<file path="src/rtl/hazard_scoreboard.sv">
// hazard_scoreboard
//
// Busy-bit scoreboard hazard unit for the 5-stage pipelined MIPS core. It sits
// beside the control unit between decode and execute. Pending register writes
// come from two sources:
//   - loads, which travel through a LOAD_LAT-deep shadow pipe;
//   - a multi-cycle multiply/divide unit tracked by an IDLE/BUSY/DONE FSM.
// From this state it produces the decode stall, the execute bubble and the
// decode flush.
//
// Ports:
//   clk, rst        clock and synchronous active-high reset
//   issue_vld       decode holds a valid instruction trying to advance
//   rs_d, rt_d      decode source registers, qualified by uses_rs / uses_rt
//   dst_d, wr_d     decode destination register and its write enable
//   is_load_d       decode instruction is a load
//   is_md_d         decode instruction is a multiply/divide
//   branch_taken    branch resolved taken in decode
//   stall_f         hold PC
//   stall_d         hold decode register
//   flush_e         insert bubble into execute
//   flush_d         clear decode register
//   md_busy         md FSM not IDLE
//   md_done         md result completes this cycle
//
// Optional feature (macro HAZ_PERF_CNT_EN): adds the saturating 32-bit
// counters stall_cnt and flush_cnt, which count stall_d and flush_d cycles.

`timescale 1ns/1ps

module hazard_scoreboard #(
  parameter int NREG     = 32,
  parameter int AW       = 5,
  parameter int LOAD_LAT = 1,
  parameter int MD_LAT   = 4
) (
  input  logic          clk,
  input  logic          rst,
  input  logic          issue_vld,
  input  logic [AW-1:0] rs_d,
  input  logic [AW-1:0] rt_d,
  input  logic          uses_rs,
  input  logic          uses_rt,
  input  logic [AW-1:0] dst_d,
  input  logic          wr_d,
  input  logic          is_load_d,
  input  logic          is_md_d,
  input  logic          branch_taken,
  output logic          stall_f,
  output logic          stall_d,
  output logic          flush_e,
  output logic          flush_d,
  output logic          md_busy,
  output logic          md_done
`ifdef HAZ_PERF_CNT_EN
  ,
  output logic [31:0]   stall_cnt,
  output logic [31:0]   flush_cnt
`endif
);

  localparam int CW = $clog2(MD_LAT);

  typedef enum logic [1:0] {MD_IDLE, MD_BUSY, MD_DONE} md_state_t;

  md_state_t           state, next_state;
  logic [NREG-1:0]     busy, busy_next;
  logic [LOAD_LAT-1:0] pipe_vld;
  logic [AW-1:0]       pipe_dst [LOAD_LAT];
  logic [CW-1:0]       md_cnt;
  logic [AW-1:0]       md_dst;
  logic                md_wr;

  logic rs_hz, rt_hz, waw, md_struct, hazard, accept, load_push, md_start;

  // Hazard detection and the resulting pipeline controls. Every output is
  // held low while reset is asserted, regardless of the stored state.
  always_comb begin
    rs_hz     = uses_rs & (rs_d != '0) & busy[rs_d];
    rt_hz     = uses_rt & (rt_d != '0) & busy[rt_d];
    waw       = wr_d & (dst_d != '0) & busy[dst_d];
    md_struct = is_md_d & (state != MD_IDLE);
    hazard    = issue_vld & (rs_hz | rt_hz | waw | md_struct);
    accept    = issue_vld & ~hazard;
    load_push = accept & is_load_d & wr_d & (dst_d != '0);
    md_start  = accept & is_md_d & (state == MD_IDLE);

    stall_d = hazard & ~rst;
    stall_f = hazard & ~rst;
    flush_e = hazard & ~rst;
    // A taken branch seen during a stall is dropped; decode re-resolves it
    // once the stall lifts.
    flush_d = branch_taken & ~hazard & ~rst;
    md_busy = (state != MD_IDLE) & ~rst;
    md_done = (state == MD_DONE) & ~rst;
  end

  // Multiply/divide FSM next-state logic.
  always_comb begin
    next_state = state;
    case (state)
      MD_IDLE: if (md_start) next_state = MD_BUSY;
      MD_BUSY: if (md_cnt == '0) next_state = MD_DONE;
      MD_DONE: next_state = MD_IDLE;
      default: next_state = MD_IDLE;
    endcase
  end

  // FSM state register plus the countdown and the latched md destination.
  // The destination write flag is stored already qualified by dst != 0.
  always_ff @(posedge clk) begin
    if (rst) begin
      state  <= MD_IDLE;
      md_cnt <= '0;
      md_dst <= '0;
      md_wr  <= 1'b0;
    end else begin
      state <= next_state;
      if (md_start) begin
        md_cnt <= CW'(MD_LAT - 1);
        md_dst <= dst_d;
        md_wr  <= wr_d & (dst_d != '0);
      end else if (state == MD_BUSY && md_cnt != '0) begin
        md_cnt <= md_cnt - CW'(1);
      end
    end
  end

  // Busy-bit update. Clears are applied first and sets last, so a set and a
  // clear of the same register in one cycle leave it busy. A load-pipe clear
  // and an md clear to different registers both take effect.
  always_comb begin
    busy_next = busy;
    if (pipe_vld[LOAD_LAT-1]) busy_next[pipe_dst[LOAD_LAT-1]] = 1'b0;
    if (state == MD_DONE && md_wr) busy_next[md_dst] = 1'b0;
    if (load_push) busy_next[dst_d] = 1'b1;
    if (md_start && wr_d && dst_d != '0) busy_next[dst_d] = 1'b1;
  end

  // Scoreboard and load shadow pipe. An entry clears its busy bit on the edge
  // where it leaves the last stage, so a consumer that arrives right behind
  // the load waits exactly LOAD_LAT cycles.
  always_ff @(posedge clk) begin
    if (rst) begin
      busy     <= '0;
      pipe_vld <= '0;
      for (int i = 0; i < LOAD_LAT; i++) pipe_dst[i] <= '0;
    end else begin
      busy        <= busy_next;
      pipe_vld[0] <= load_push;
      pipe_dst[0] <= dst_d;
      for (int i = 1; i < LOAD_LAT; i++) begin
        pipe_vld[i] <= pipe_vld[i-1];
        pipe_dst[i] <= pipe_dst[i-1];
      end
    end
  end

`ifdef HAZ_PERF_CNT_EN
  // Saturating performance counters for stall and flush cycles.
  always_ff @(posedge clk) begin
    if (rst) begin
      stall_cnt <= '0;
      flush_cnt <= '0;
    end else begin
      if (stall_d && stall_cnt != '1) stall_cnt <= stall_cnt + 32'd1;
      if (flush_d && flush_cnt != '1) flush_cnt <= flush_cnt + 32'd1;
    end
  end
`endif

endmodule

</file>
<file path="config.mk">
export PLATFORM = asap7
export DESIGN_NAME = hazard_scoreboard
export DESIGN_NICKNAME = d
export VERILOG_FILES = /design/src/rtl/hazard_scoreboard.sv
export SDC_FILE = /design/constraint.sdc
export NUM_CORES = 1
export LEC_CHECK = 0
export ABC_AREA = 1
export BUFFER_PORTS_ARGS = -buffer_cell BUFx4_ASAP7_75t_R
export CAP_MARGIN = 25
export CORE_ASPECT_RATIO = 2
export CORE_UTILIZATION = 45
export CORNER = BC
export DETAILED_ROUTE_END_ITERATION = 8
export GPL_TIMING_DRIVEN = 0
export SKIP_CTS_REPAIR_TIMING = 1
export SLEW_MARGIN = 40
export SYNTH_ARGS = -nofsm -noshare
export SYNTH_HDL_FRONTEND = slang
export SYNTH_SLANG_ARGS = --single-unit
export TNS_END_PERCENT = 50
</file>
<file path="constraint.sdc">
# times in ps, capacitances in fF
create_clock -name clk -period 810 [get_ports clk]
set_input_delay 162 -clock clk [delete_from_list [all_inputs] [get_ports clk]]
set_output_delay 162 -clock clk [all_outputs]
set_load 1 [all_outputs]
</file>
After elaboration in Yosys (flattened, before gate mapping)
Memories as Yosys holds them, arrays and structs flattened. Index checks and enable logic that the tools add are counted.

Flip-flop bits (word level): 43. Bits in writable memories: 5. Input port bits: 24. Output and inout port bits: 6. Word-level logic and storage cells: 93. Memories kept: 1.

Memories: pipe_dst (words 1, width 5, read ports 1, clocked after memory_dff 0, wr ports 1, RTL line 69) `logic [AW-1:0] pipe_dst [LOAD_LAT];`.

Add/subtract/negate cells: 1. Order comparisons: 8. Eq/ne operators: 4. Multiplexer cells: 26. Bitwise gates (word level): 30. Reduce and logical (&&, ||, !) cells: 17.

Operator list (count): 32-bit 2-to-1 mux (4); 32-bit bitwise AND (2); 32-bit inverter (2); 32-bit OR (2); 5-bit by 6-bit < comparator with 1-bit output, second input constant (5); 1-bit bitwise AND (19); 1-bit binary-select mux with 5-bit select (3); 1-bit demux with 5-bit select (3); 5-bit by 1-bit >= comparator with 1-bit output, second input constant (3); 5-bit nonzero test (3); 1-bit 2-to-1 mux (10); 2-bit 2-to-1 mux (4); 1-bit logical AND (7); 2-bit nonzero test (3); 5-bit 2-to-1 mux (1); 5-bit OR reduction (1); 2-bit zero test (2); 2-bit inequality test, second input constant (2); 2-bit one-hot mux with 2 select lines (1); 1-bit OR (3); 2-bit by 1-bit equality test with 1-bit output, second input constant (1); 2-bit equality test, second input constant (1); 1-bit inverter (2); 2-bit AND reduction (1); 2-bit by 1-bit subtractor with 2-bit output, second input constant (1).

Depth between registers and ports, before layout
Gate-level depths: netlist (run 1).

Depth in word-level cells: 15. Depth in mapped cells: 17. Depth with buffers taken out: 14.

Least setup slack after synthesis (run 1)
Ideal clock, no wire load.

Path kind: input to output. From: in dst_d[0]. To: out stall_d. Arrival: 325.7 ps. Data required time: 648.0 ps. Path slack: 322.3 ps. Cell stages on the path: 14. Buffers on the path: 3. Cell sequence: BUFx6f > INVx6 > BUFx12f > NOR2x1 > OAI21x1 > AOI21x1 > NOR2x1 > NAND2x1 > OAI21x1 > NAND2x1 > NOR2x1 > AO21x1 > NOR2x1 > BUFx2.

Longest elaborated chain between the ends: 7. Elaborated cells between the ends (all ways): 9. Those cells by class: mux (2); bitwise (6); reduce/logical (1).

RTL lines: from (decl) (RTL line 44) `input logic [AW-1:0] dst_d,`; 1-bit binary-select mux with 5-bit select or 5-bit nonzero test (tied branches) (RTL line 81) `waw = wr_d & (dst_d != '0) & busy[dst_d];`; 1-bit 2-to-1 mux (not written as such) or 1-bit bitwise AND (tied branches) (RTL line 81); 1-bit bitwise AND * (RTL line 81); 1-bit OR * (2 in a row) (RTL line 83) `hazard = issue_vld & (rs_hz | rt_hz | waw | md_struct);`; 1-bit bitwise AND * (RTL line 83); 1-bit bitwise AND *; to (decl) (RTL line 50) `output logic stall_d,`.

Every way passes the cells marked *; elsewhere a longest branch is shown, timed or not. The select of a mux whose other input is x is not followed.

Final worst setup path (run 1)
From: in rt_d[1]. To: out stall_d.

Longest elaborated chain between the ends: 8. Elaborated cells between the ends (all ways): 10. Those cells by class: mux (2); bitwise (7); reduce/logical (1).

RTL lines: from (decl) (RTL line 41) `input logic [AW-1:0] rt_d,`; 1-bit binary-select mux with 5-bit select or 5-bit nonzero test (tied branches) (RTL line 80) `rt_hz = uses_rt & (rt_d != '0) & busy[rt_d];`; 1-bit 2-to-1 mux (not written as such) or 1-bit bitwise AND (tied branches) (RTL line 80); 1-bit bitwise AND * (RTL line 80); 1-bit OR * (3 in a row) (RTL line 83); 1-bit bitwise AND * (RTL line 83); 1-bit bitwise AND * (RTL line 88) `stall_d = hazard & ~rst;`.

Marked as above.

==> results of run 1 <==
## area by class of cell
type,instances,area (um2)
multi-input cells,392,41.0
flip-flops and latches,48,14.0
plain buffers,32,3.35
inverters,59,2.77
fillers,776,65.6
repair buffers,22,2.25
well taps,120,3.50
clock buffers,5,0.510
## layer usage
layer	GRT usage [%]	up-vias	wire (um)
M1	-	1871	-
M2	17.9	2621	457
M3	27.2	229	982
M4	1.42	30	91
M5	3.00	0	48
M6	0	0	0
M7	0	-	0
## cell families after synthesis
family,count (synthesis),share of synthesized area [%]
AO/OA/AOI/OAI,173,34.0
buffers and inverters,91,10.0
flip-flops,48,22.9
AND/OR/NAND/NOR,219,33.0
## synthesized netlist by cell type
cell type	instances	share of area (%)
NAND2x2	12	2.9
AND3x1	49	7.0
INVx6	1	0.19
AOI211x1	3	0.86
AND4x1	1	0.17
BUFx3	4	0.57
NOR2x2	1	0.24
INVx1	53	3.8
INVx3	1	0.12
BUFx12f	2	0.86
OR2x2	1	0.14
OAI21x1	49	9.3
AO21x1	11	1.6
NAND3x1	2	0.52
INVx2	3	0.29
OR4x1	1	0.17
AND5x1	4	0.76
BUFx2	16	1.9
AOI21x1	68	13
OR3x1	8	1.1
INVx4	1	0.14
OA21x2	10	1.7
DFFHQNx1	48	23
AO221x1	32	7.6
AND2x2	5	0.72
BUFx6f	5	1.2
BUFx4f	5	0.95
NAND2x1	49	7.0
NOR2x1	86	12
## worst max-delay path: stages
cell and delay [ps]:
BUFx4 16, INVx1 24, NAND2x2 26, NOR2x1 12, NOR2x1 10, AOI21x1 10
NAND2x1 11, NAND2x1 8, AOI21x1 12, NOR2x1 14, AO21x1 21, NOR2x1 12
BUFx2 16, BUFx4 17
## metrics by stage
stage,utilization [%],setup WS (ps)
2_1_floorplan,-,322
3_3_place_gp,50.3,273
3_5_place_dp,50.3,273
4_1_cts,50.7,272
5_1_grt,50.7,258
6_report,50.7,273
## state kept, by name, summed over array words and instances, names as in the netlist
register / flops
md_dst: 5
state: 2
pipe_dst: 5
pipe_vld: 1
busy: 32
md_wr: 1
md_cnt: 2
## worst paths after layout
| path | start | endpoint | cells past startpoint |
|---|---|---|---|
| max | rt_d[1] | stall_d | 14 |
| min | md_dst[1] | md_dst[1] | 1 |
| max reg2reg | busy[30] | busy[20] | 13 |
| min reg2reg | md_dst[1] | md_dst[1] | 1 |
## report_power, final
group          leakage, nW  switching (mW)  internal, mW
logic                 29.7          0.0341        0.0184
clock network        0.381          0.0271        0.0150
registers             7.87         0.00282        0.0918
total                 37.9          0.0640         0.125
==> out/metrics.yaml, run 1 <==
floorplan:
  rows: 60
  dieWidth_um: 10.2
  fp.dieH_um: 18.5
  core_area_um2: 133
  die_area_um2: 189
  initial_core_util_pct: 46.0
  pin_count: 30
finish:
  layout_common_cells: "NOR2x1 (86), AOI21x1 (68), INVx1 (53)"
  drive_above_1_share_pct: 16.8
  fin_area_um2: 67.4
  final_common_cell: "NOR2x1"
  nets: 584
  diodes: 0
  syn2layout_area_growth_pct: 10.2
  final_cells: 678
critical_path:
  cp_data_required_time_ps: 648
  crit_type: "in2out"
  reg2reg_slack_ps: 557
  end_kind: "primary output"
  start_kind: "input pin"
  crit_path_max_fanout: 6
  cp.arrival_ps: 375
worst_hold_path:
  hold_path.class: "reg2reg"
detailed_routing:
  drc_errors: 0
  wl_per_cell_um: 2.33
  drt-initial-drc-count: 95
  vias: 4751
  wl_mm: 1.58
  drtAntennaViolNets: 0
  firstDrtPassIters: 4
  vias_per_cell: 7.01
grt:
  grt_overflow: 0
  grt_usage_pct: 10.5
  grt_first_pass_wirelength_mm: 2.40
  grt_pass1_vias: 4463
  grt_max_degree: 13
run:
  cap_violations: 0
timing:
  tightest_slew_ps: 70.2
  period_share_pct: 66.4
  finalSetupViolations: 0
  hold-worst-slack_ps: 41.2
  finalSetupTns_ps: 0
  maxSlewHeadroom_pct: 78.1
  fmax_mhz: 1860
  slew_viol_final: 0
  hold_viol_final: 0
  rsz0062_at_grt: "no"
  post-route-min-period_ps: 537
  skew_ps: 2.90
synthesis:
  synthDistinctLibCells: 29
  netlist_instances: 531
  syn_area_um2: 61.1
  synth.net_count: 555
  syn_avg_cell_area_um2: 0.115
  synth_seq_area_share_pct: 22.9
  yosys_warnings: 1
  ys_seq_elements: 48
clock_network:
  clock_path_buffers: 2
  cts_made_buffers: 5
  clock_sinks: 48
  clock_latency_ps: 44
  cts_tree: "done"
  clk_pin_slew_worst_paths_ps: 18
  root_buffer: "BUFx4"
  cts_max_level: 2
place:
  postPlaceCellArea_um2: 66.9
  portBuffers: 22
  placed_cells: 673
  gp_congestion: 0.554
  dpl.hpwl_mm: 1.33
run_status:
  outcome: "finished clean"
pwr:
  pwr_density_cell_mw_per_mm2: 2810
  leakagePower_nw: 37.9
  vdd_drop_max_uv: 798
  p_total_mw: 0.189
Note: power is estimated with default switching activity, not from simulation.
==> inputs of run 2 (changes only) <==
--- a/config.mk
+++ b/config.mk
@@ -5,7 +5,7 @@
 export SDC_FILE = /design/constraint.sdc
 export NUM_CORES = 1
 export LEC_CHECK = 0
-export ABC_AREA = 1
+export ABC_AREA = 0
 export BUFFER_PORTS_ARGS = -buffer_cell BUFx4_ASAP7_75t_R
 export CAP_MARGIN = 25
 export CORE_ASPECT_RATIO = 2
==> constraint.sdc (replaced) <==
# times in ps, capacitances in fF
create_clock -name clk -period 530 [get_ports clk]
set_input_delay 106 -clock clk [delete_from_list [all_inputs] [get_ports clk]]
set_output_delay 106 -clock clk [all_outputs]
set_load 1 [all_outputs]
==> run 2 against run 1 <==
- critical path type unchanged
- routed wire length rose by 8.5%
- largest cell class unchanged
- critical endpoint unchanged
- clock skew rose by 0.57 ps
- power rose by 60%
- sequential power rose by 51%
- design area fell by 5.5%
==> out/metrics.yaml, run 2 <==
run_status:
  outcome: "finished clean"
synthesis:
  synthDistinctLibCells: 31
  synth_top_cell_area_share_pct: 24.5
  syn_avg_cell_area_um2: 0.110
  yosys_warnings: 1
  yosysMostFrequentCell: "INVx1"
  synth.net_count: 544
  synth_common_cells: "INVx1 (69), AND3x1 (54), OA211x2 (50)"
  synth_seq_area_share_pct: 24.5
  synthTopCellsByArea: "DFFHQNx1 (24%), OA211x2 (10%), AND3x1 (8.3%)"
  syn_area_um2: 57.2
  async_reset_ff_share_pct: 0
  ys.flop_type: "DFFHQNx1"
  ys_seq_elements: 48
  netlist_instances: 520
  yosysTopAreaCell: "DFFHQNx1"
detailed_routing:
  vias: 4871
  drtAntennaViolNets: 0
  vias_per_cell: 7.30
  wl_per_cell_um: 2.57
  drt-initial-drc-count: 112
  routed-wl-m4_um: 94
  wl_mm: 1.71
  firstDrtPassIters: 4
  drc_errors: 0
  routed-wl-m3_mm: 1.08
  wl_m2_um: 494
finish:
  regMostFlops: "busy"
  diodes: 0
  layout_common_cells: "INVx1 (69), AND3x1 (54), OA211x2 (50), DFFHQNx1 (48), OA21x2 (40)"
  final_common_cell: "INVx1"
  syn2layout_area_growth_pct: 11.5
  fill_cells: 726
  drive_above_1_share_pct: 41.6
  largest_reg_flops: 32
  largestRegisters: "busy: 32 flops, md_dst: 5 flops, pipe_dst: 5 flops"
  nets: 574
place:
  dpl.hpwl_mm: 1.38
  gp_congestion: 0.579
  portBuffers: 23
critical_path:
  crit_path_max_fanout: 9
  crit_slowest_cell: "OR5x1"
  cpPeakStageDelay_ps: 32
  end_kind: "primary output"
  start_kind: "input pin"
  cp.arrival_ps: 363
  cp_data_required_time_ps: 424
  timing.critical_path.max_delay_family: "compound AO/OA/AOI/OAI gates"
  crit_chain: "BUFx4 -> INVx1 -> AO21x1 -> OA21x2 -> OA211x2 -> OR5x1 -> OA211x2 -> BUFx6f -> NAND2x1 -> AND3x1 -> BUFx2 -> BUFx4"
  reg2reg_slack_ps: 255
  crit_type: "in2out"
  critPathBufInv: 5
pwr:
  pwr_density_cell_mw_per_mm2: 4770
  leakagePower_nw: 42.3
  vdd_drop_max_uv: 1650
grt:
  grt_first_pass_wirelength_mm: 2.52
  grt_pass1_vias: 4679
  grt_usage_pct: 11.7
  grt_max_degree: 15
  grt_overflow: 0
timing:
  maxSlewHeadroom_pct: 78.7
  skew_ps: 3.47
  hold-worst-slack_ps: 43.7
  period_share_pct: 88.5
  hold_viol_final: 0
  fmax_mhz: 2130
  finalSetupViolations: 0
  slew_viol_final: 0
  tightest_slew_ps: 68.3
  rsz0062_at_grt: "no"
  post-route-min-period_ps: 469
  finalSetupTns_ps: 0
floorplan:
  initial_core_util_pct: 46.0
  core_area_um2: 124
  fp.dieH_um: 17.9
  die_area_um2: 179
  pin_count: 30
  dieWidth_um: 9.97
  rows: 58
clock_network:
  clock_latency_ps: 45
  clock_path_buffers: 2
  root_buffer: "BUFx4"
  cts_made_buffers: 5
  clock_sinks: 48
  cts_tree: "done"
  cts_max_level: 2
  clk_pin_slew_worst_paths_ps: 20
run:
  cap_violations: 0
worst_hold_path:
  hold_path.class: "reg2reg"
## run 2: path summary, 6_finish.rpt
check / start / endpoint / depth (start not counted)
hold / removal: md_cnt[1] / state[1] / 1
setup / recovery: rs_d[0] / stall_d / 12
setup reg to reg: busy[21] / busy[29] / 9
hold reg to reg: md_cnt[1] / state[1] / 1
## run 2: cell type report
class	count	area [um2]	area share [%]
Tap cell	116	3.38	5.31
Buffer	31	3.27	5.13
Clock inverter	1	0.0729	0.114
Inverter	71	3.13	4.92
Multi-Input combinational cell	370	36.8	57.7
Sequential cell	48	14.0	22.0
Clock buffer	7	0.744	1.17
Timing Repair Buffer	23	2.35	3.69
## run 2: where the power goes
part | switching [mW] | internal (mW) | leakage, nW | total [mW]
combinational | 0.0447 | 0.0359 | 33.9 | 0.0806
sequential | 0.00360 | 0.139 | 7.88 | 0.143
clock | 0.0472 | 0.0329 | 0.603 | 0.0801
## run 2: kinds of logic after synthesis
group / count (synthesis) / share of synthesized area (%)
flip-flops: 48 / 24.5
AO/OA/AOI/OAI: 183 / 34.6
AND/OR/NAND/NOR: 187 / 29.7
buffers and inverters: 102 / 11.2
## run 2: stage by stage
stage / cell area [um2] / std cells / util (%) / setup slack [ps] / power, mW
final: 63.7 / 667 / 51.2 / 61.0 / 0.304
after floorplan: 57.2 / 520 / - / 115 / 0.210
after CTS: 63.7 / 667 / 51.2 / 64.0 / 0.303
after detailed placement: 62.9 / 659 / 50.6 / 65.1 / 0.228
after global routing: 63.7 / 667 / 51.2 / 55.2 / 0.310
after global placement: 62.9 / 659 / 50.6 / 65.8 / 0.228
## run 2: per-layer routing
layer	global-route usage (%)	vias up	part of all wire [%]
M7	0	-	0
M6	0	0	0
M5	3.30	0	2.9
M4	1.67	37	5.5
M3	31.3	244	63
M2	18.8	2687	29
M1	-	1903	-
==> inputs of run 3 (changes only) <==
--- a/config.mk
+++ b/config.mk
@@ -9,8 +9,10 @@
 export BUFFER_PORTS_ARGS = -buffer_cell BUFx4_ASAP7_75t_R
 export CAP_MARGIN = 25
 export CORE_ASPECT_RATIO = 2
+export CORE_MARGIN = 2
 export CORE_UTILIZATION = 45
 export CORNER = BC
+export CTS_BUF_LIST = BUFx16f_ASAP7_75t_R
 export DETAILED_ROUTE_END_ITERATION = 8
 export GPL_TIMING_DRIVEN = 0
 export SKIP_CTS_REPAIR_TIMING = 1
==> run 3 against run 2 <==
- sequential cell count did not move
- clock skew fell by 0.79 ps
- non-clock buffer count did not move
- first-iteration DRC count fell by 24%
- die area rose by 33%
- via count fell by 0.45%
- sequential share of layout area fell by 0.30 points
- hold slack improved by 0.70 ps
- register-to-register slack improved by 3 ps
- global-route usage fell by 2.9 points
- highest routed layer unchanged
==> out/metrics.yaml, run 3 (synthesis gave the netlist of run 2 again) <==
run_status:
  outcome: "finished clean"
worst_hold_path:
  hold_path.class: "reg2reg"
  min_to: "state[1]"
  worstHoldPathCells: 1
  hp-start: "md_cnt[1]"
finish:
  drive_above_1_share_pct: 41.3
  seq_area_um2: 14.0
  largestRegisters: "busy: 32 flops, md_dst: 5 flops, pipe_dst: 5 flops"
  regMostFlops: "busy"
  layout_common_cells: "INVx1 (70), AND3x1 (54), OA211x2 (50), DFFHQNx1 (48), OA21x2 (40)"
  largest_reg_flops: 32
  nets: 574
  final_common_cell: "INVx1"
  multi_input_area_um2: 36.8
  syn2layout_area_growth_pct: 13.0
  fill_cells: 729
  diodes: 0
floorplan:
  initial_core_util_pct: 46.3
  fp.dieH_um: 19.9
  core_area_um2: 123
  die_area_um2: 239
  rows: 58
  dieWidth_um: 12.0
  pin_count: 30
detailed_routing:
  drt-initial-drc-count: 85
  wl_mm: 1.72
  wl_per_cell_um: 2.59
  drc_errors: 0
  vias_per_cell: 7.28
  firstDrtPassIters: 4
  drtAntennaViolNets: 0
  vias: 4849
pwr:
  pwr_density_cell_mw_per_mm2: 5660
  vdd_drop_max_uv: 1940
  p_total_mw: 0.365
  leakagePower_nw: 43.4
critical_path:
  ff2ff_path_depth: 9
  worstReg2RegEnd: "busy[12]"
  end_kind: "primary output"
  cp_data_required_time_ps: 424
  reg2reg_slack_ps: 257
  crit_chain: "BUFx4 -> INVx1 -> AO21x1 -> OA21x2 -> OA211x2 -> OR5x1 -> OA211x2 -> BUFx6f -> NAND2x1 -> AND3x1 -> BUFx2 -> BUFx4"
  timing.critical_path.max_delay_family: "compound AO/OA/AOI/OAI gates"
  crit_path_max_fanout: 9
  cp.arrival_ps: 363
  critPathBufInv: 5
  crit_type: "in2out"
  cpPeakStageDelay_ps: 33
  crit_slowest_cell: "OR5x1"
  start_kind: "input pin"
  r2r-start: "busy[5]"
clock_network:
  clock_latency_ps: 33
  cts_tree: "done"
  clock_path_buffers: 2
  cts_made_buffers: 5
  clock_sinks: 48
  clk_pin_slew_worst_paths_ps: 9
  root_buffer: "BUFx16f"
  cts_max_level: 2
place:
  gp_congestion: 0.561
  pre_cts_ws_ps: 65.0
  portBuffers: 23
  dpl.hpwl_mm: 1.40
timing:
  finalSetupViolations: 0
  skew_ps: 2.68
  fmax_mhz: 2130
  finalSetupTns_ps: 0
  post-route-min-period_ps: 469
  slew_viol_final: 0
  rsz0062_at_grt: "no"
  timing.final.ws_setup_ps: 61.4
  maxSlewHeadroom_pct: 79.1
  hold_viol_final: 0
  tightest_slew_ps: 66.8
  period_share_pct: 88.4
grt:
  grt_pass1_vias: 4552
  grt_first_pass_wirelength_mm: 2.51
  grt_overflow: 0
  grt_usage_pct: 8.79
  grt_max_degree: 14
run:
  cap_violations: 0
-- run 3: cell types whose count changed in the layout (fill, tap and decap cells not counted) --
| cell | before | now |
|---|---|---|
| BUFx16f | 0 | 5 |
| BUFx4 | 28 | 23 |
| BUFx4f | 4 | 2 |
| INVx1 | 69 | 70 |
| INVx2 | 2 | 3 |
| INVx3 | 1 | 0 |
-- run 3: worst max-delay path by stage --
stage / start / endpoint / slack, ps / depth (start not counted)
4_1_cts: rs_d[0] / stall_d / 64 / 12
6_report: rs_d[0] / stall_f / 61 / 12
2_1_floorplan: rt_d[0] / stall_d / 115 / 12
5_1_grt: rs_d[0] / stall_f / 54 / 12
3_5_place_dp: rs_d[0] / stall_d / 65 / 12
3_3_place_gp: rs_d[0] / stall_f / 65 / 12
-- run 3: final cells by class --
| cell class | count | area share [%] |
|---|---|---|
| timing repair buffer | 23 | 3.63 |
| tap | 116 | 5.24 |
| buffer | 31 | 5.06 |
| multi-input combinational | 370 | 56.9 |
| clock inverter | 2 | 0.158 |
| clock buffer | 5 | 2.48 |
| sequential | 48 | 21.7 |
| inverter | 71 | 4.85 |
-- run 3: worst reg2reg max path: stages, from the launching register on --
cell and delay (ps):
DFFHQNx1 49, NOR2x1 13, AO21x1 18, AO32x1 20
OR5x1 33, OA21x2 20, AOI21x1 27, AND4x2 43
BUFx6f 20, AO21x2 18
-- run 3: metrics by stage --
step / area, um2 / hold slack (ps) / instances / util (%)
floorplan: 57.2 / 40.5 / 520 / -
global placement: 62.9 / 42.9 / 659 / 50.9
detailed placement: 62.9 / 44.1 / 659 / 50.9
CTS: 64.6 / 44.1 / 666 / 52.3
global route: 64.6 / 44.9 / 666 / 52.3
finish: 64.6 / 44.4 / 666 / 52.3
-- run 3: power by group --
part | switching [mW] | internal (mW)
clock network | 0.0530 | 0.0869
registers | 0.00347 | 0.141
logic | 0.0446 | 0.0359
total | 0.101 | 0.264
-- run 3: layer usage --
metal	vias up	wire length, um	track usage [%]
M1	1902	-	-
M2	2636	490	13.9
M3	266	1040	22.6
M4	45	118	2.08
M5	0	73	3.11
M6	0	0	0
M7	-	0	0
